**config.mk**
```make
export PLATFORM = ihp-sg13g2
export DESIGN_NAME = lab2_proc_int_div_unit
export DESIGN_NICKNAME = d
export VERILOG_FILES = /design/src/rtl/lab2_proc_int_div_unit.sv
export SDC_FILE = /design/constraint.sdc
export NUM_CORES = 1
export LEC_CHECK = 0
export BUFFER_PORTS_ARGS = -buffer_cell sg13g2_buf_4
export CORE_ASPECT_RATIO = 0.6
export CORE_MARGIN = 24
export CORE_UTILIZATION = 58
export DETAILED_ROUTE_END_ITERATION = 10
export GPL_TIMING_DRIVEN = 0
export PLACE_DENSITY_LB_ADDON = 0.05
export SETUP_SLACK_MARGIN = 0.05
export SYNTH_ARGS = -nofsm -noshare
export SYNTH_HDL_FRONTEND = slang
export SYNTH_SLANG_ARGS = --single-unit
```
**constraint.sdc**
```tcl
create_clock -name clk -period 6.1 [get_ports clk]
set_clock_uncertainty 0.15 [all_clocks]
set_input_delay 0.61 -clock clk [delete_from_list [all_inputs] [get_ports clk]]
set_output_delay 0.61 -clock clk [all_outputs]
set_load 0.1 [all_outputs]
```
**src/rtl/lab2_proc_int_div_unit.sv**
```systemverilog
// Iterative 32-bit integer divider: one restoring shift-subtract step per cycle, fixed
// 32-cycle latency for DIV/DIVU/REM/REMU, val/rdy request and response interfaces.
module lab2_proc_int_div_unit (
    input  logic        clk,
    input  logic        reset,
    input  logic        req_val,
    output logic        req_rdy,
    input  logic [1:0]  req_fn,
    input  logic [31:0] req_a,
    input  logic [31:0] req_b,
    output logic        resp_val,
    input  logic        resp_rdy,
    output logic [31:0] resp_msg
);

    typedef enum logic [1:0] {
        StIdle,
        StCalc,
        StDone
    } state_e;

    state_e      state_q, state_d;

    logic        rem_sel_q;
    logic        q_neg_q;
    logic        r_neg_q;
    logic [31:0] divisor_q;
    logic [63:0] rq_q, rq_d;
    logic [5:0]  cnt_q;
    logic [31:0] result_q, result_d;

    logic        req_xfer;
    logic        resp_xfer;
    logic        last_step;

    logic        signed_op;
    logic        a_neg;
    logic        b_neg;
    logic        b_zero;
    logic [31:0] a_mag;
    logic [31:0] b_mag;

    logic [32:0] partial;
    logic [32:0] diff;
    logic [31:0] quot;
    logic [31:0] rem;
    logic [31:0] quot_fix;
    logic [31:0] rem_fix;

    assign req_xfer  = req_val & req_rdy;
    assign resp_xfer = resp_val & resp_rdy;
    assign last_step = (state_q == StCalc) && (cnt_q == 6'd1);

    // ------------------------------------------------------------------
    // FSM: state register
    // ------------------------------------------------------------------
    always_ff @(posedge clk or negedge reset) begin
        if (!reset) begin
            state_q <= StIdle;
        end else begin
            state_q <= state_d;
        end
    end

    // FSM: next state
    always_comb begin
        state_d = state_q;
        unique case (state_q)
            StIdle:  if (req_xfer)  state_d = StCalc;
            StCalc:  if (last_step) state_d = StDone;
            StDone:  if (resp_xfer) state_d = StIdle;
            default: state_d = StIdle;
        endcase
    end

    // FSM: outputs
    always_comb begin
        req_rdy  = (state_q == StIdle) && reset;
        resp_val = (state_q == StDone);
        resp_msg = resp_val ? result_q : 32'd0;
    end

    // ------------------------------------------------------------------
    // Operand decode at accept time
    // ------------------------------------------------------------------
    always_comb begin
        signed_op = ~req_fn[0];
        a_neg     = signed_op & req_a[31];
        b_neg     = signed_op & req_b[31];
        b_zero    = (req_b == 32'd0);
        a_mag     = a_neg ? (~req_a + 32'd1) : req_a;
        b_mag     = b_neg ? (~req_b + 32'd1) : req_b;
    end

    // ------------------------------------------------------------------
    // One restoring step; partial is 33 bits because an unsigned divisor
    // can exceed 2^31, so the shifted remainder may carry out of 32 bits.
    // ------------------------------------------------------------------
    always_comb begin
        partial = rq_q[63:31];
        diff    = partial - {1'b0, divisor_q};
        if (!diff[32]) begin
            rq_d = {diff[31:0], rq_q[30:0], 1'b1};
        end else begin
            rq_d = {rq_q[62:0], 1'b0};
        end
    end

    // Sign fix-up of the final step, folded in so DONE already holds the answer
    always_comb begin
        quot     = rq_d[31:0];
        rem      = rq_d[63:32];
        quot_fix = q_neg_q ? (~quot + 32'd1) : quot;
        rem_fix  = r_neg_q ? (~rem + 32'd1) : rem;
        result_d = rem_sel_q ? rem_fix : quot_fix;
    end

    // ------------------------------------------------------------------
    // Datapath registers
    // ------------------------------------------------------------------
    always_ff @(posedge clk or negedge reset) begin
        if (!reset) begin
            rem_sel_q <= 1'b0;
            q_neg_q   <= 1'b0;
            r_neg_q   <= 1'b0;
            divisor_q <= 32'd0;
            rq_q      <= 64'd0;
            cnt_q     <= 6'd0;
            result_q  <= 32'd0;
        end else if (req_xfer) begin
            rem_sel_q <= req_fn[1];
            // Divide-by-zero yields an all-ones quotient magnitude that must stay unsigned
            q_neg_q   <= (a_neg ^ b_neg) & ~b_zero;
            r_neg_q   <= a_neg;
            divisor_q <= b_mag;
            rq_q      <= {32'd0, a_mag};
            cnt_q     <= 6'd32;
        end else if (state_q == StCalc) begin
            rq_q  <= rq_d;
            cnt_q <= cnt_q - 6'd1;
            if (last_step) begin
                result_q <= result_d;
            end
        end
    end

endmodule

```
**ihp-sg13g2_excerpts/config.mk**
```make
# Some lines of ihp-sg13g2/config.mk
# A value set with ?= is a default, which the design's own settings replace.
export DONT_USE_CELLS += \
sg13g2_lgcp_1 \
sg13g2_sighold \
sg13g2_slgcp_1 \
sg13g2_dfrbp_2
export MIN_ROUTING_LAYER    ?= Metal2
export MAX_ROUTING_LAYER    ?= Metal5
```
**ihp-sg13g2_excerpts/tech.lef**
```lef
# Some lines of ihp-sg13g2/lef/sg13g2_tech.lef
LAYER Metal2
  TYPE ROUTING ;
  DIRECTION VERTICAL ;
  PITCH 0.48 ;
  WIDTH 0.20 ;
END Metal2
LAYER Metal3
  TYPE ROUTING ;
  DIRECTION HORIZONTAL ;
  PITCH 0.42 ;
  WIDTH 0.20 ;
END Metal3
LAYER Metal4
  TYPE ROUTING ;
  DIRECTION VERTICAL ;
  PITCH 0.48 ;
  WIDTH 0.20 ;
END Metal4
LAYER Metal5
  TYPE ROUTING ;
  DIRECTION HORIZONTAL ;
  PITCH 0.42 ;
  WIDTH 0.20 ;
END Metal5
# Some lines of ihp-sg13g2/lef/sg13g2_stdcell.lef
SITE CoreSite
  CLASS CORE ;
  SIZE 0.48 BY 3.78 ;
END CoreSite
```
**ihp-sg13g2_excerpts/setRC.tcl**
```tcl
# Some lines of ihp-sg13g2/setRC.tcl
# Resistance in kohm and capacitance in pF, per um of wire. Final timing uses extracted values instead.
set_layer_rc -layer Metal2 -resistance 2.53519E-03 -capacitance 1.69121E-04
set_layer_rc -layer Metal3 -resistance 1.54329E-03 -capacitance 1.82832E-04
set_layer_rc -layer Metal4 -resistance 6.31424E-04 -capacitance 1.66454E-04
set_layer_rc -layer Metal5 -resistance 6.84051E-04 -capacitance 8.57431E-05
set_wire_rc -signal -resistance 2.07259E-03 -capacitance 1.73072E-04
set_wire_rc -clock -resistance 2.48603E-03 -capacitance 1.44812E-04
```
**ihp-sg13g2_excerpts/cells.lib**
```liberty
/* Parts of the Liberty data used for synthesis and timing (excerpt, values as in the source). It
   holds, for a selection of cell families, the type with the most instances after synthesis of run
   1. It also covers part of the worst setup path after layout of run 1. Delay tables are given for
   some arcs of that path, cut to the rows and columns near its slews and loads. Where several
   tables fit an arc's edges, the slowest sets its delay; tables that set no delay on this path are
   left out. Everything else is left out. */
/* ihp-sg13g2/lib/sg13g2_stdcell_typ_1p20V_25C.lib */
library (sg13g2_stdcell_typ_1p20V_25C) {
  delay_model : table_lookup;
  capacitive_load_unit (1,pf);
  leakage_power_unit : "1pW";
  time_unit : "1ns";
  voltage_unit : "1V";
  nom_temperature : 25;
  nom_voltage : 1.2;
  operating_conditions (sg13g2_stdcell_typ_1p20V_25C) {
    process : 1;
    temperature : 25;
    voltage : 1.2;
  }
  lu_table_template (TIMING_DELAY_7x7ds1) {
    variable_1 : input_net_transition;
    variable_2 : total_output_net_capacitance;
  }
  cell (sg13g2_a221oi_1) {
    area : 14.5152;
    pin (Y) {
      direction : "output";
      function : "!((A1*A2)+(B1*B2)+C1)";
      max_capacitance : 0.3;
      timing () {
        related_pin : "B2";
        timing_sense : negative_unate;
        timing_type : combinational;
        when : "(A1 * !A2 * B1 * !C1)";
        cell_rise (TIMING_DELAY_7x7ds1) {
          index_1 ("0.0186, 0.0966");
          index_2 ("0.001, 0.0234");
          values ( \
            "0.107336, 0.3069", \
            "0.136267, 0.33759" \
          );
        }
      }
    }
    pin (A1) {
      direction : "input";
      capacitance : 0.00296655;
    }
    pin (A2) {
      direction : "input";
      capacitance : 0.00300247;
    }
    pin (B1) {
      direction : "input";
      capacitance : 0.00292453;
    }
    pin (B2) {
      direction : "input";
      capacitance : 0.00302059;
    }
    pin (C1) {
      direction : "input";
      capacitance : 0.0028559;
    }
  }
  cell (sg13g2_and4_1) {
    area : 14.5152;
    pin (X) {
      direction : "output";
      function : "(A*B*C*D)";
      max_capacitance : 0.3;
      timing () {
        related_pin : "C";
        timing_sense : positive_unate;
        timing_type : combinational;
        cell_fall (TIMING_DELAY_7x7ds1) {
          index_1 ("0.0186, 0.0966, 0.174, 0.3294");
          index_2 ("0.001, 0.0234");
          values ( \
            "0.072987, 0.131599", \
            "0.111721, 0.171103", \
            "0.138432, 0.19938", \
            "0.177515, 0.241537" \
          );
        }
      }
    }
    pin (A) {
      direction : "input";
      capacitance : 0.00236977;
    }
    pin (B) {
      direction : "input";
      capacitance : 0.00249579;
    }
    pin (C) {
      direction : "input";
      capacitance : 0.00249119;
    }
    pin (D) {
      direction : "input";
      capacitance : 0.00249915;
    }
  }
  cell (sg13g2_buf_1) {
    area : 7.2576;
    cell_leakage_power : 110.317;
    pin (X) {
      direction : "output";
      function : "A";
      max_capacitance : 0.3;
      timing () {
        related_pin : "A";
        timing_sense : positive_unate;
        timing_type : combinational;
        cell_fall (TIMING_DELAY_7x7ds1) {
          index_1 ("0.0186, 0.0966, 0.174");
          index_2 ("0.001, 0.0234, 0.039, 0.0648");
          values ( \
            "0.0526983, 0.107891, 0.142774, 0.200168", \
            "0.0854813, 0.142136, 0.177085, 0.234525", \
            "0.105421, 0.163464, 0.198522, 0.256115" \
          );
        }
      }
    }
    pin (A) {
      direction : "input";
      capacitance : 0.00226339;
    }
  }
  cell (sg13g2_dfrbpq_1) {
    area : 48.9888;
    cell_leakage_power : 510.516;
    pin (Q) {
      direction : "output";
      function : "IQ";
      max_capacitance : 0.3;
      timing () {
        related_pin : "CLK";
        timing_sense : non_unate;
        timing_type : rising_edge;
        cell_fall (TIMING_DELAY_7x7ds1) {
          index_1 ("0.0186, 0.0966, 0.174");
          index_2 ("0.001, 0.0234");
          values ( \
            "0.154285, 0.209118", \
            "0.191894, 0.246853", \
            "0.217177, 0.272107" \
          );
        }
      }
    }
    pin (CLK) {
      direction : "input";
      capacitance : 0.00276968;
    }
    pin (D) {
      direction : "input";
      capacitance : 0.00141962;
    }
    pin (RESET_B) {
      direction : "input";
      capacitance : 0.00508666;
    }
    ff (IQ,IQN) {
      clear : "RESET_B'";
      clocked_on : "CLK";
      next_state : "D";
    }
  }
  cell (sg13g2_nand2_1) {
    area : 7.2576;
    cell_leakage_power : 81.2456;
    pin (Y) {
      direction : "output";
      function : "!(A*B)";
      max_capacitance : 0.3;
    }
    pin (A) {
      direction : "input";
      capacitance : 0.00288593;
    }
    pin (B) {
      direction : "input";
      capacitance : 0.00297812;
    }
  }
  cell (sg13g2_nand4_1) {
    area : 10.8864;
    pin (Y) {
      direction : "output";
      function : "!(A*B*C*D)";
      max_capacitance : 0.3;
      timing () {
        related_pin : "D";
        timing_sense : negative_unate;
        timing_type : combinational;
        cell_fall (TIMING_DELAY_7x7ds1) {
          index_1 ("0.174, 0.3294");
          index_2 ("0.001, 0.0234");
          values ( \
            "0.1265, 0.313436", \
            "0.15249, 0.354015" \
          );
        }
      }
    }
    pin (A) {
      direction : "input";
      capacitance : 0.00287103;
    }
    pin (B) {
      direction : "input";
      capacitance : 0.00301034;
    }
    pin (C) {
      direction : "input";
      capacitance : 0.00302907;
    }
    pin (D) {
      direction : "input";
      capacitance : 0.00299934;
    }
  }
  cell (sg13g2_nor2_1) {
    area : 7.2576;
    cell_leakage_power : 82.9235;
    pin (Y) {
      direction : "output";
      function : "!(A+B)";
      max_capacitance : 0.3;
    }
    pin (A) {
      direction : "input";
      capacitance : 0.00304068;
    }
    pin (B) {
      direction : "input";
      capacitance : 0.00291906;
    }
  }
  cell (sg13g2_nor4_2) {
    area : 21.7728;
    pin (Y) {
      direction : "output";
      function : "!(A+B+C+D)";
      max_capacitance : 0.6;
      timing () {
        related_pin : "C";
        timing_sense : negative_unate;
        timing_type : combinational;
        cell_rise (TIMING_DELAY_7x7ds1) {
          index_1 ("0.0186, 0.0966");
          index_2 ("0.001, 0.0468, 0.078");
          values ( \
            "0.0914896, 0.366506, 0.550948", \
            "0.115165, 0.392629, 0.577629" \
          );
        }
      }
    }
    pin (A) {
      direction : "input";
      capacitance : 0.00575888;
    }
    pin (B) {
      direction : "input";
      capacitance : 0.00571716;
    }
    pin (C) {
      direction : "input";
      capacitance : 0.00567206;
    }
    pin (D) {
      direction : "input";
      capacitance : 0.00553397;
    }
  }
  cell (sg13g2_o21ai_1) {
    area : 9.072;
    cell_leakage_power : 126.64;
    pin (Y) {
      direction : "output";
      function : "!((A1+A2)*B1)";
      max_capacitance : 0.3;
    }
    pin (A1) {
      direction : "input";
      capacitance : 0.00337155;
    }
    pin (A2) {
      direction : "input";
      capacitance : 0.0033406;
    }
    pin (B1) {
      direction : "input";
      capacitance : 0.00320963;
    }
  }
  cell (sg13g2_or2_1) {
    area : 9.072;
    pin (X) {
      direction : "output";
      function : "(A+B)";
      max_capacitance : 0.3;
      timing () {
        related_pin : "B";
        timing_sense : positive_unate;
        timing_type : combinational;
        cell_fall (TIMING_DELAY_7x7ds1) {
          index_1 ("0.0186, 0.0966, 0.174");
          index_2 ("0.001, 0.0234");
          values ( \
            "0.0860163, 0.150795", \
            "0.117977, 0.183621", \
            "0.140645, 0.207804" \
          );
        }
      }
    }
    pin (A) {
      direction : "input";
      capacitance : 0.00246875;
    }
    pin (B) {
      direction : "input";
      capacitance : 0.00229712;
    }
  }
}
```
# Word level (Yosys, flattened, before mapping)
# Index checks and enable logic that the tools add are counted.
[totals]
regBits = 139
latch_bits = 0
mem_bits_rw = 0
romBits = 0
out_inout_bits = 34
word_cells = 55
n_memories = 0
[op_classes]
n_addsub = 6
multipliers = 0
n_div = 0
magnitude_cmp = 0
n_eq_ne = 6
shifts = 0
muxes = 15
bitwise = 13
n_reduce_logical = 7
[op_table]
columns = ["operator", "n"]
rows = [
  ["2-to-1 mux 32 bit", 6],
  ["2-to-1 mux 64 bit", 3],
  ["adder 32 x 1 -> 32 bit, second input constant", 4],
  ["NOT 32 bit", 4],
  ["subtractor 33 x 32 -> 33 bit", 1],
  ["zero test 32 bit", 1],
  ["2-to-1 mux 6 bit", 2],
  ["== test 6 x 1 -> 1 bit, second input constant", 1],
  ["2-to-1 mux 2 bit", 3],
  ["case mux 2 bit (3 select lines)", 1],
  ["AND reduction 3 bit", 2],
  ["subtractor 6 x 1 -> 6 bit, second input constant", 1],
  ["bitwise AND 1 bit", 5],
  ["!= test 2 bit, second input constant", 2],
  ["NOT 1 bit", 3],
  ["== test 2 x 1 -> 1 bit, second input constant", 1],
  ["== test 2 bit, second input constant", 1],
  ["logical AND 1 bit", 2],
  ["zero test 2 bit", 1],
  ["!= test 2 x 1 -> 1 bit, second input constant", 1],
  ["nonzero test 2 bit", 1],
  ["XOR 1 bit", 1],
]

# Logic depth before layout (Yosys ltp)
# Gate-level depths: netlist of run 1.
[depth]
ltp_word = 6
depth_mapped = 24
ltp_nobuf = 15

# Worst setup path before layout of run 1
# Ideal clock, no wire load.
[synth_timing]
path_type = "input to register"
start = "in req_b[1]"
end = "reg divisor_q[31]"
t_arrival_ps = 3004
path_slack_ps = 2818
stages = 20
n_path_buf = 5
cell_sequence = "buf_2 > nor4_1 > and4_1 > nand2b_2 > or4_1 > buf_1 > or4_1 > buf_1 > nor3_1 > nand2b_2 > or4_1 > buf_2 > or4_1 > buf_2 > nor4_1 > nand2b_1 > or3_1 > nor2_1 > o21ai_1 > o21ai_1"
[synth_between]
elab_chain_cells = 3
[synth_rtl]
columns = ["element", "line_no", "rtl"]
rows = [
  ["from (decl)", "10", "input logic [31:0] req_b,"],
  ["NOT 32 bit", "92", "b_mag = b_neg ? (~req_b + 32'd1) : req_b;"],
  ["adder 32 x 1 -> 32 bit", "92", ""],
  ["2-to-1 mux 32 bit", "92", ""],
  ["to (signal assigned)", "135", "divisor_q <= b_mag;"],
  ["to (decl)", "27", "logic [31:0] divisor_q;"],
]
# No other way between the ends.
# A chain may end at the register's enable or synchronous reset.

# Worst setup path after layout of run 1
[layout_timing]
start = "reg divisor_q[14]"
end = "reg result_q[31]"
[layout_between]
elab_chain_cells = 6
word_cells_on_any_way = 9
cone_classes = "add/sub (3); mux (4); bitwise (2)"
[layout_rtl]
columns = ["element", "line_no", "rtl"]
rows = [
  ["subtractor 33 x 32 -> 33 bit *", "101", "diff = partial - {1'b0, divisor_q};"],
  ["2-to-1 mux 64 bit *", "102", "if (!diff[32]) begin"],
  ["NOT 32 bit (on tied branches)", "113, 114", ""],
  ["adder 32 x 1 -> 32 bit (on tied branches)", "113, 114", ""],
  ["2-to-1 mux 32 bit (on tied branches)", "113, 114", ""],
  ["2-to-1 mux 32 bit *", "115", "result_d = rem_sel_q ? rem_fix : quot_fix;"],
  ["to (signal assigned)", "142", "result_q <= result_d;"],
  ["to (decl)", "30", "logic [31:0] result_q, result_d;"],
]
# Every way passes the cells marked *; elsewhere a longest branch is shown, timed or not.

# The excerpt's cells in the synthesized netlist of run 1
[synth_cells_by_type]
columns = ["cell", "n", "area_um2"]
rows = [
  ["o21ai_1", 222, 2014.0],
  ["buf_1", 168, 1219.3],
  ["nand2_1", 149, 1081.4],
  ["dfrbpq_1", 139, 6809.4],
  ["nor2_1", 133, 965.3],
  ["a221oi_1", 35, 508.0],
  ["or2_1", 23, 208.7],
  ["nand4_1", 20, 217.7],
  ["and4_1", 14, 203.2],
  ["nor4_2", 5, 108.9],
  ["types not in the excerpt (26)", 813, 8754.5],
  ["all cells", 1721, 22090.4],
]

# Slew, load and delay along the final worst setup path of run 1
# With extracted wires. A load is pins plus wire; the timer also models wire resistance, so a delay can differ from the table's value at that load.
[layout_path_start]
path_type = "register to register"
launch_clock_arrival_ns = 0.3687
[layout_arcs]
columns = ["cell", "pins", "edge_in_out", "input_wire_delay_ns", "input_transition_ns", "fanout", "load_pF", "cell_delay_ns", "t_out_ns"]
rows = [
  ["dfrbpq_1", "CLK->Q", "rise->fall", 0.0000, 0.0261, 1, 0.0046, 0.1666, 0.5353],
  ["buf_4", "A->X", "fall->fall", 0.0000, 0.0239, 2, 0.0116, 0.0724, 0.6077],
  ["buf_1", "A->X", "fall->fall", 0.0000, 0.0239, 8, 0.0387, 0.1442, 0.7520],
  ["nor2b_1", "B_N->Y", "fall->fall", 0.0005, 0.1247, 1, 0.0030, 0.1048, 0.8573],
  ["buf_1", "A->X", "fall->fall", 0.0000, 0.0265, 6, 0.0270, 0.1192, 0.9766],
  ["nor4_1", "C->Y", "fall->rise", 0.0002, 0.0894, 2, 0.0149, 0.2858, 1.2625],
  ["nand4_1", "D->Y", "rise->fall", 0.0002, 0.2979, 1, 0.0053, 0.1852, 1.4479],
  ["a21oi_1", "B1->Y", "fall->rise", 0.0001, 0.1373, 3, 0.0289, 0.2625, 1.7105],
  ["nor4_2", "A->Y", "rise->fall", 0.0009, 0.2623, 3, 0.0179, 0.1368, 1.8482],
  ["or2_1", "B->X", "fall->fall", 0.0001, 0.0908, 2, 0.0138, 0.1528, 2.0012],
  ["a221oi_1", "B2->Y", "fall->rise", 0.0002, 0.0593, 1, 0.0071, 0.1774, 2.1788],
  ["buf_2", "A->X", "rise->rise", 0.0001, 0.1548, 4, 0.0365, 0.1672, 2.3461],
  ["(+2 left out)", "--", "--", "--", "--", "--", "--", "--", "--"],
  ["buf_1", "A->X", "rise->rise", 0.0002, 0.0263, 8, 0.0546, 0.2048, 2.7229],
  ["buf_8", "A->X", "rise->rise", 0.0017, 0.2267, 3, 0.0233, 0.1395, 2.8641],
  ["buf_1", "A->X", "rise->rise", 0.0002, 0.0344, 8, 0.0530, 0.2042, 3.0686],
  ["buf_1", "A->X", "rise->rise", 0.0007, 0.2201, 3, 0.0127, 0.1477, 3.2169],
  ["buf_1", "A->X", "rise->rise", 0.0000, 0.0640, 8, 0.0680, 0.2579, 3.4749],
  ["nor4_1", "A->Y", "rise->fall", 0.0007, 0.2806, 1, 0.0056, 0.1270, 3.6026],
  ["nor4_1", "A->Y", "fall->rise", 0.0000, 0.0883, 1, 0.0094, 0.2393, 3.8420],
  ["nand3_1", "B->Y", "rise->fall", 0.0001, 0.2113, 1, 0.0033, 0.1191, 3.9612],
  ["buf_1", "A->X", "fall->fall", 0.0000, 0.0752, 6, 0.0342, 0.1565, 4.1177],
  ["and4_1", "C->X", "fall->fall", 0.0006, 0.1117, 1, 0.0089, 0.1378, 4.2562],
  ["nor4_2", "C->Y", "fall->rise", 0.0001, 0.0424, 1, 0.0046, 0.1203, 4.3766],
  ["nand2b_1", "A_N->Y", "rise->rise", 0.0000, 0.1039, 1, 0.0022, 0.0909, 4.4675],
]
[layout_path_end]
t_arrival_ns = 4.4675
t_required_ns = 6.2060
path_slack_ns = 1.7385

==> results of run 1 <==
## state kept, by name, summed over array words and instances (netlist names)
| name | count |
|---|---|
| cnt_q | 6 |
| divisor_q | 32 |
| rem_sel_q | 1 |
| state_q | 2 |
| result_q | 32 |
| q_neg_q | 1 |
| r_neg_q | 1 |
| rq_q | 64 |
## routing by layer
metal   share of wire  routed length (microns)  vias up  global-route usage
Metal5          0.014                      851        -             0.00449
Metal2           0.42                    24900     5902               0.263
Metal1              -                        -     6374                   -
Metal4          0.041                     2410       53             0.00131
Metal3           0.53                    31300      503               0.250
## area by class of cell
class | instances | area [sq um] | area share
clock inverter | 11 | 59.9 | 0.00233
timing repair buffer | 195 | 2080 | 0.0807
multi-input combinational | 1263 | 12800 | 0.497
inverter | 88 | 479 | 0.0186
clock buffer | 49 | 1500 | 0.0585
buffer | 231 | 2010 | 0.0781
sequential | 139 | 6810 | 0.265
## metrics by stage
stage / cells / utilization / setup slack (ns) / cell area (sq um)
2_1_floorplan: 1721 / - / 2.82 / 22100
3_3_place_gp: 1812 / 0.631 / 2.32 / 23400
3_5_place_dp: 1916 / 0.652 / 1.90 / 24200
4_1_cts: 1976 / 0.694 / 1.86 / 25700
5_1_grt: 1976 / 0.694 / 1.53 / 25700
6_report: 1976 / 0.694 / 1.74 / 25700
## final timing paths
path | start | end | cells after the start
min | result_q[20] | result_q[20] | 2
max reg2reg | divisor_q[14] | result_q[31] | 25
min reg2reg | result_q[20] | result_q[20] | 2
max in group asynchronous | reset | result_q[6] | 6
max | divisor_q[14] | result_q[31] | 25
min in group asynchronous | reset | divisor_q[27] | 2
## critical path, stage by stage (launching register included)
cell and delay (ns):
dfrbpq_1 0.17, buf_4 0.07, buf_1 0.14, nor2b_1 0.10, buf_1 0.12, nor4_1 0.29
nand4_1 0.19, a21oi_1 0.26, nor4_2 0.14, or2_1 0.15, a221oi_1 0.18, buf_2 0.17
buf_8 0.10, buf_8 0.07, buf_1 0.20, buf_8 0.14, buf_1 0.20, buf_1 0.15
buf_1 0.26, nor4_1 0.13, nor4_1 0.24, nand3_1 0.12, buf_1 0.16, and4_1 0.14
nor4_2 0.12, nand2b_1 0.09
## placed cells by master, fill, tap and decap left out, types with 13 or more instances in the layout
| cell | instances |
|---|---|
| or2_1 | 23 |
| and4_1 | 14 |
| o21ai_1 | 222 |
| nor2_1 | 133 |
| mux2_1 | 13 |
| a21o_1 | 17 |
| a21oi_1 | 70 |
| buf_8 | 41 |
| inv_1 | 99 |
| buf_16 | 16 |
| nand4_1 | 20 |
| and2_1 | 41 |
| nand2_1 | 149 |
| buf_1 | 272 |
| xnor2_1 | 119 |
| or4_1 | 15 |
| nand3_1 | 70 |
| dfrbpq_1 | 139 |
| nor2b_1 | 47 |
| a22oi_1 | 47 |
| buf_4 | 110 |
| nand2b_1 | 49 |
| nor4_1 | 27 |
| buf_2 | 36 |
| nor3_1 | 57 |
| or3_1 | 14 |
| xor2_1 | 56 |
| a221oi_1 | 35 |
## where the power goes
part           switching, uW  internal (uW)
sequential              96.4           1880
clock                    361            783
combinational           2810           1760
## kinds of logic after synthesis
| group | Yosys count | synth area share |
|---|---|---|
| XOR/XNOR | 175 | 0.115 |
| AND/OR/NAND/NOR | 683 | 0.277 |
| AO/OA/AOI/OAI | 392 | 0.176 |
| multiplexers | 13 | 0.0107 |
| buffers and inverters | 319 | 0.113 |
| flip-flops | 139 | 0.308 |
==> run_results.csv, run 1 <==
group,metric,value,unit
outcome,status,"complete, but fails checks",
outcome,violations,"max-fanout violations",
die,core,0.0371,sq mm
power_and_ir_drop,power_leakage,0.880,uW
cts,postCtsHoldBufs,0,
cts,cts-root-buf,"buf_8",
synthesis,avgSynthCellArea,12.8,sq um
final_layout,final_layout_size_suffix_gt1_frac,0.110,
synthesis,synth_cells,1721,
synthesis,yosysMostFrequentCell,"o21ai_1",
cts,cts_buffers,49,
placed_design,portBuffers,91,
cts,htreeDepth,5,
cts,cts_resized,0,
global_routing,gr-usage-all-layers,0.130,
global_routing,grt_pass1_vias,13000,
global_routing,grt_antenna_before_repair,0,
timing,setup_tns,0,ns
placed_design,place_hpwl,48.4,mm
die,initial_core_util,0.596,
die,ios,104,
final_layout,nFillCells,1829,
final_layout,area_growth,16.5,%
critical_path,cp.required,6.21,ns
synthesis,synthFlopType,"dfrbpq_1",
timing,slew_headroom,0.835,
synthesis,netlist.area_leader.share,0.308,
worst_hold_path,hold_class,"flip-flop to flip-flop",
power_and_ir_drop,powerDensity,299,mW/mm^2
cts,cts_tree,"built",
timing,fanout_violations,1,
critical_path,path_max_fanout,8,
flow_run,drv_cap,0,
synthesis,synth_common_cells,"o21ai_1, buf_1, nand2_1, dfrbpq_1, nor2_1",
critical_path,cp-end-kind,"flip-flop",
power_and_ir_drop,ir_drop,5.85,mV
timing,clock.fmax,0.229,GHz
synthesis,ys_seq_area_frac,0.308,
die,die-area,0.0597,sq mm
timing,hold_slack,0.136,ns
routing,totalWireLength,59.5,mm
routing,post_drt_via_cell_ratio,6.49,
synthesis,ys_ff_latch,139,
routing,ant_nets,0,
synthesis,syn-num-nets,1791,
timing,slew_violations,0,
timing,post-route-period-util,0.715,
timing,setup_violations,0,
timing,rsz0062_at_grt,"no",
power_and_ir_drop,power.total,7690,uW
cts,clk_path_buf_depth,3,
die,die_w,300,microns
critical_path,reg2reg_slack,1.74,ns
synthesis,netlist_area,0.0221,sq mm
global_routing,grt-ovfl-total,0,
timing,worst_pin_slew,0.415,ns
routing,dr.pass1.iters,6,
cts,clock_sinks,139,
synthesis,ys_types,36,
die,die_h,199,microns
critical_path,arrival,4.47,ns
final_layout,n_antenna_cell,0,
critical_path,critical_path_class,"flip-flop to flip-flop",
routing,drt_iter0_drc,1115,
routing,via_count,12800,
cts,clk_latency,0.38,ns
cts,cts_setup_buffers,0,
die,nWellTaps,0,
timing,hold_viol_final,0,
synthesis,yosysTopAreaCell,"dfrbpq_1",
critical_path,startpoint_type,"flip-flop",
routing,wl_per_cell,30.1,microns
global_routing,grt_max_degree,17,
global_routing,grt_pass1_wl,89.2,mm
placed_design,gp_congestion,0.513,
die,num_rows,39,
timing,fin_crit,4.36,ns
synthesis,yosys_warnings,1,
cts,clkTransAtPathRegs,0.03,ns
synthesis,synthTopCellsByArea,"dfrbpq_1, o21ai_1, xnor2_1",
routing,post-route-drc-count,0,
final_layout,final_nets,2037,
No activity file was read; power rests on OpenSTA's default activity.
==> inputs of run 2 (changes only) <==
--- a/config.mk
+++ b/config.mk
@@ -8,7 +8,7 @@
 export BUFFER_PORTS_ARGS = -buffer_cell sg13g2_buf_4
 export CORE_ASPECT_RATIO = 0.6
 export CORE_MARGIN = 24
-export CORE_UTILIZATION = 58
+export CORE_UTILIZATION = 56
 export DETAILED_ROUTE_END_ITERATION = 10
 export GPL_TIMING_DRIVEN = 0
 export PLACE_DENSITY_LB_ADDON = 0.05
==> constraint.sdc (replaced) <==
create_clock -name clk -period 3.7 [get_ports clk]
set_clock_uncertainty 0.15 [all_clocks]
set_input_delay 0.37 -clock clk [delete_from_list [all_inputs] [get_ports clk]]
set_output_delay 0.37 -clock clk [all_outputs]
set_load 0.1 [all_outputs]
==> run 2 against run 1 <==
  * The run still ends with max-fanout violations unresolved
  * Largest power group unchanged
  * Clock power rose by 66%
  * Via count rose by 2.7%
  * First-iteration DRC count fell by 13%
  * Critical endpoint is now result_q[28]
  * Clock-buffer cell count did not move
  * Design area rose by 3.9%
  * Final cell count rose by 4.0%
  * Register-to-register slack got worse by 1.6 ns
  * Flip-flop and latch count did not move
  * Maximum frequency rose by 22%
==> run_results.csv, run 2 (same netlist as run 1, synthesis figures left out) <==
group,metric,value,unit
cts,cts_tree,"built",
outcome,violations,"max-fanout violations",
power_and_ir_drop,powerDensity,510,mW/mm^2
critical_path,cp_common_cell,"buf_2",
global_routing,grt-ovfl-total,0,
timing,slew_violations,0,
timing,rsz0062_at_grt,"yes",
global_routing,gr-usage-all-layers,0.128,
final_layout,nFillCells,1921,
critical_path,startpoint_type,"flip-flop",
final_layout,final_layout_size_suffix_gt1_frac,0.129,
die,ios,104,
final_layout,regArea,0.00681,sq mm
placed_design,portBuffers,91,
routing,dr.pass1.iters,6,
routing,wl_per_cell,30.3,microns
die,die_w,304,microns
cts,clk_path_buf_depth,3,
critical_path,cp.required,3.80,ns
placed_design,place_hpwl,49.5,mm
critical_path,arrival,3.67,ns
final_layout,final_common_cell,"buf_1",
critical_path,path_max_fanout,8,
timing,post-route-period-util,0.965,
routing,drt_iter0_drc,970,
placed_design,gp_congestion,0.503,
final_layout,multi_input_area,0.0129,sq mm
final_layout,layout_common_cells,"buf_1, o21ai_1, nand2_1, dfrbpq_1, nor2_1",
critical_path,crit_path_top_delay_cell,"or4_1",
die,initial_core_util,0.570,
timing,fin_crit,3.57,ns
timing,clock.fmax,0.280,GHz
cts,clk_latency,0.38,ns
power_and_ir_drop,power.total,13600,uW
die,die-area,0.0614,sq mm
final_layout,largest_register_ff_count,64,
final_layout,reg_top3,"rq_q: 64 flops, divisor_q: 32 flops, result_q: 32 flops",
die,num_rows,40,
flow_run,drv_cap,0,
routing,ant_nets,0,
power_and_ir_drop,power_leakage,0.936,uW
routing,wl_metal3,32.1,mm
timing,setup_violations,0,
timing,hold_viol_final,0,
outcome,status,"complete, but fails checks",
routing,post_drt_via_cell_ratio,6.41,
die,core,0.0388,sq mm
timing,slew_headroom,0.849,
power_and_ir_drop,ir_drop,17.3,mV
cts,cts-root-buf,"buf_8",
final_layout,n_antenna_cell,0,
cts,htreeDepth,5,
routing,totalWireLength,62.2,mm
timing,hold_slack,0.0377,ns
die,nWellTaps,0,
global_routing,grt_pass1_vias,13200,
routing,post-route-drc-count,0,
worst_hold_path,hold_class,"input pin to flip-flop",
global_routing,grt_pass1_wl,92.4,mm
critical_path,cp-end-kind,"flip-flop",
final_layout,area_growth,21.0,%
die,die_h,202,microns
cts,clkTransAtPathRegs,0.03,ns
critical_path,critPathMaxStageDelay,0.24,ns
routing,route.metal4.wl,2.85,mm
global_routing,grt_max_degree,17,
routing,drt-metal2-wl,26.6,mm
cts,cts_buffers,49,
final_layout,final_nets,2116,
global_routing,grt_antenna_before_repair,0,
timing,fanout_violations,1,
final_layout,top_register,"rq_q",
critical_path,critical_path_class,"flip-flop to flip-flop",
routing,via_count,13200,
cts,clock_sinks,139,
timing,worst_pin_slew,0.378,ns
-- run 2: changes by cell type in the layout (fill, tap and decap cells not counted), sizes merged --
| cell | before | now |
|---|---|---|
| buf | 475 | 553 |
| dlygate4sd3 | 0 | 1 |
-- run 2: area by class of cell --
| cell class | instances | area share |
|---|---|---|
| clock inverters | 11 | 0.00224 |
| flip-flops and latches | 139 | 0.255 |
| repair buffers | 276 | 0.108 |
| clock buffers | 49 | 0.0563 |
| multi-input cells | 1263 | 0.483 |
| inverters | 88 | 0.0180 |
| plain buffers | 229 | 0.0780 |
-- run 2: critical path: cells and delay by family (launching register included) --
family	cells	cell delay, ns
buffers and inverters	12	1.13
DFF	1	0.17
and+or+nand+nor	8	1.34
AOI/OAI and AO/OA	5	0.52
xor gates and xnor gates	1	0.13
-- run 2: metrics by stage --
stage | setup TNS (ns) | utilization | std cells | setup WS (ns) | instance area [sq um]
2_1_floorplan | 0 | - | 1721 | 0.565 | 22100
3_3_place_gp | -0.00761 | 0.604 | 1812 | -0.00761 | 23400
3_5_place_dp | -15.86 | 0.624 | 1916 | -0.744 | 24200
4_1_cts | 0 | 0.670 | 1993 | 0.0340 | 26000
5_1_grt | -0.284 | 0.690 | 2055 | -0.0653 | 26700
6_report | 0 | 0.690 | 2055 | 0.129 | 26700
-- run 2: power by group --
group	switching [uW]	internal, uW
Combinational	4940	3530
Clock	600	1290
Sequential	175	3100
Total	5710	7920
-- run 2: worst paths after layout --
check                             startpoint           end  slack (ns)  depth (start not counted)
max in group asynchronous              reset  result_q[10]        2.42                          5
worst min register to register  result_q[20]  result_q[20]        0.14                          2
worst max-delay path                rq_q[59]  result_q[28]        0.13                         26
worst max register to register      rq_q[59]  result_q[28]        0.13                         26
worst min-delay path               req_a[30]      rq_q[30]        0.04                          3
min in group asynchronous              reset      rq_q[54]        0.20                          2
-- run 2: metal layers --
layer,track usage,share of wire,vias to the layer above
Metal2,0.262,0.43,6085
Metal3,0.245,0.52,518
Metal1,-,-,6548
Metal5,0.00338,0.0096,-
Metal4,0.00289,0.046,29
-- run 2: repair_timing --
action | 4_1_cts | 5_1_grt
endpoints found under the hold margin | 1 | 0
setup buffers | 16 | 64
hold buffers | 1 | 0
pin swaps | 14 | 50
gates resized for setup | 22 | 40
setup endpoints to repair | 42 | 26
==> inputs of run 3 (changes only) <==
--- a/config.mk
+++ b/config.mk
@@ -6,11 +6,14 @@
 export NUM_CORES = 1
 export LEC_CHECK = 0
 export BUFFER_PORTS_ARGS = -buffer_cell sg13g2_buf_4
+export CELL_PAD_IN_SITES_DETAIL_PLACEMENT = 0
+export CELL_PAD_IN_SITES_GLOBAL_PLACEMENT = 2
 export CORE_ASPECT_RATIO = 0.6
 export CORE_MARGIN = 24
-export CORE_UTILIZATION = 56
+export CORE_UTILIZATION = 35
 export DETAILED_ROUTE_END_ITERATION = 10
 export GPL_TIMING_DRIVEN = 0
+export MAX_ROUTING_LAYER = Metal4
 export PLACE_DENSITY_LB_ADDON = 0.05
 export SETUP_SLACK_MARGIN = 0.05
 export SYNTH_ARGS = -nofsm -noshare
==> run 3 against run 2 <==
  * The flow still finishes with violations (max-fanout violations)
  * Critical path depth is the same
  * Die area increased by 47%
  * Flip-flop and latch count is the same
  * Hold slack improved by 0.046 ns
  * Global-route usage rose by 0.68 points
  * Clock-buffer cell count stayed put
  * Maximum frequency increased by 0.22%
  * Sequential share of layout area decreased by 0.74 points
  * Sequential power is essentially flat
==> run_results.csv, run 3 (same netlist as run 1, synthesis figures left out) <==
group,metric,value,unit
routing,wl_per_cell,33.2,microns
final_layout,final_common_cell,"buf_1",
placed_design,gp_congestion,0.587,
power_and_ir_drop,powerDensity,521,mW/mm^2
power_and_ir_drop,ir_drop,7.47,mV
critical_path,startpoint_type,"flip-flop",
cts,postCtsHoldBufs,0,
cts,cts_tree,"built",
global_routing,grt_pass1_wl,98.7,mm
final_layout,top_register,"rq_q",
critical_path,path_buf_inv,12,
final_layout,final_layout_size_suffix_gt1_frac,0.132,
placed_design,place_area,0.0242,sq mm
placed_design,place_hpwl,56.2,mm
global_routing,grt-ovfl-total,0,
cts,clk_latency,0.30,ns
routing,dr.pass1.iters,4,
critical_path,cp-end-kind,"flip-flop",
timing,fanout_violations,1,
final_layout,design_area,0.0275,sq mm
timing,worst_pin_slew,0.380,ns
power_and_ir_drop,power_leakage,2.26,uW
critical_path,cp.required,3.72,ns
routing,totalWireLength,68.2,mm
routing,via_count,12500,
cts,clk_path_buf_depth,3,
die,nWellTaps,0,
critical_path,arrival,3.59,ns
routing,wl_metal3,38.8,mm
final_layout,n_antenna_cell,0,
timing,fin_crit,3.56,ns
routing,ant_nets,0,
die,core,0.0612,sq mm
cts,htreeDepth,5,
routing,post_drt_via_cell_ratio,6.06,
power_and_ir_drop,power.total,14300,uW
timing,post-route-period-util,0.963,
die,die_w,372,microns
final_layout,final_nets,2116,
routing,route.metal4.wl,852,microns
routing,drt_iter0_drc,512,
global_routing,grt_antenna_before_repair,0,
critical_path,path_max_fanout,8,
final_layout,area_growth,24.6,%
routing,post-route-drc-count,0,
final_layout,layout_common_cells,"buf_1, o21ai_1, nand2_1, dfrbpq_1, nor2_1",
flow_run,drv_cap,0,
die,ios,104,
timing,hold_slack,0.0838,ns
worst_hold_path,hold_class,"input pin to flip-flop",
critical_path,critPathMaxStageDelay,0.25,ns
cts,clkTransAtPathRegs,0.02,ns
timing,clock.fmax,0.281,GHz
timing,slew_headroom,0.848,
timing,setup_tns,0,ns
final_layout,instances_no_fill,2055,
timing,hold_viol_final,0,
placed_design,placedCellCount,1917,
outcome,status,"complete, but fails checks",
global_routing,grt_pass1_vias,13600,
timing,setup_violations,0,
die,initial_core_util,0.361,
outcome,violations,"max-fanout violations",
cts,cts_buffers,49,
critical_path,path_delay_family,"simple AND/OR/NAND/NOR gates",
global_routing,gr-usage-all-layers,0.135,
cts,clock_sinks,139,
global_routing,grt_max_degree,17,
cts,cts-root-buf,"buf_16",
routing,drt-metal2-wl,28.5,mm
die,die-area,0.0903,sq mm
critical_path,critical_path_class,"flip-flop to flip-flop",
final_layout,reg_top3,"rq_q: 64 flops, divisor_q: 32 flops, result_q: 32 flops",
placed_design,portBuffers,91,
critical_path,crit_path_top_delay_cell,"or4_1",
die,num_rows,50,
final_layout,largest_register_ff_count,64,
timing,slew_violations,0,
critical_path,cp_common_cell,"buf_8",
timing,rsz0062_at_grt,"yes",
die,die_h,243,microns
[run 3: cell types whose count changed in the layout (fill, tap and decap cells not counted), moves of 2 or more]
cell and change:
buf_1 +3, buf_16 +32, buf_2 -6, buf_4 -3, buf_8 -25, nor2b_1 -2
nor2b_2 +2, nor4_1 -2, nor4_2 +2
[run 3: layout make-up]
class,count,area [sq um]
Multi-Input combinational cell,1263,12900
Timing Repair Buffer,279,2970
Sequential cell,139,6810
Inverter,88,481
Buffer,226,2050
Clock inverter,11,59.9
Clock buffer,49,2220
Fill cell,3880,33700
[run 3: final timing paths]
| kind | start | endpoint | slack, ns | depth (start not counted) |
|---|---|---|---|---|
| setup / recovery | rq_q[48] | result_q[31] | 0.14 | 26 |
| hold / removal | resp_rdy | state_q[1] | 0.08 | 2 |
| setup reg to reg | rq_q[48] | result_q[31] | 0.14 | 26 |
| hold reg to reg | result_q[22] | result_q[22] | 0.13 | 2 |
| max in group asynchronous | reset | result_q[7] | 2.27 | 5 |
| min in group asynchronous | reset | cnt_q[4] | 0.52 | 3 |
[run 3: metrics by stage]
stage / utilization / worst slack, ns
after global placement: 0.382 / -0.267
final: 0.450 / 0.137
after CTS: 0.438 / 0.0580
after floorplan: - / 0.565
after detailed placement: 0.395 / -1.09
after global routing: 0.450 / -0.0788
[run 3: layer usage]
layer	vias to the layer above	track usage	share of wire
Metal5	-	-	0
Metal4	0	0	0.013
Metal3	138	0.206	0.57
Metal2	5786	0.181	0.42
Metal1	6529	-	-
[run 3: repair_timing]
action	CTS	global route
setup buffers	28	56
pin swaps	22	49
setup endpoints to repair	47	33
gates resized for setup	33	44
[run 3: report_power, final]
group          internal, uW  switching [uW]
Clock                  1930             721
Combinational          3450            4950
Sequential             3100             176
Total                  8480            5850
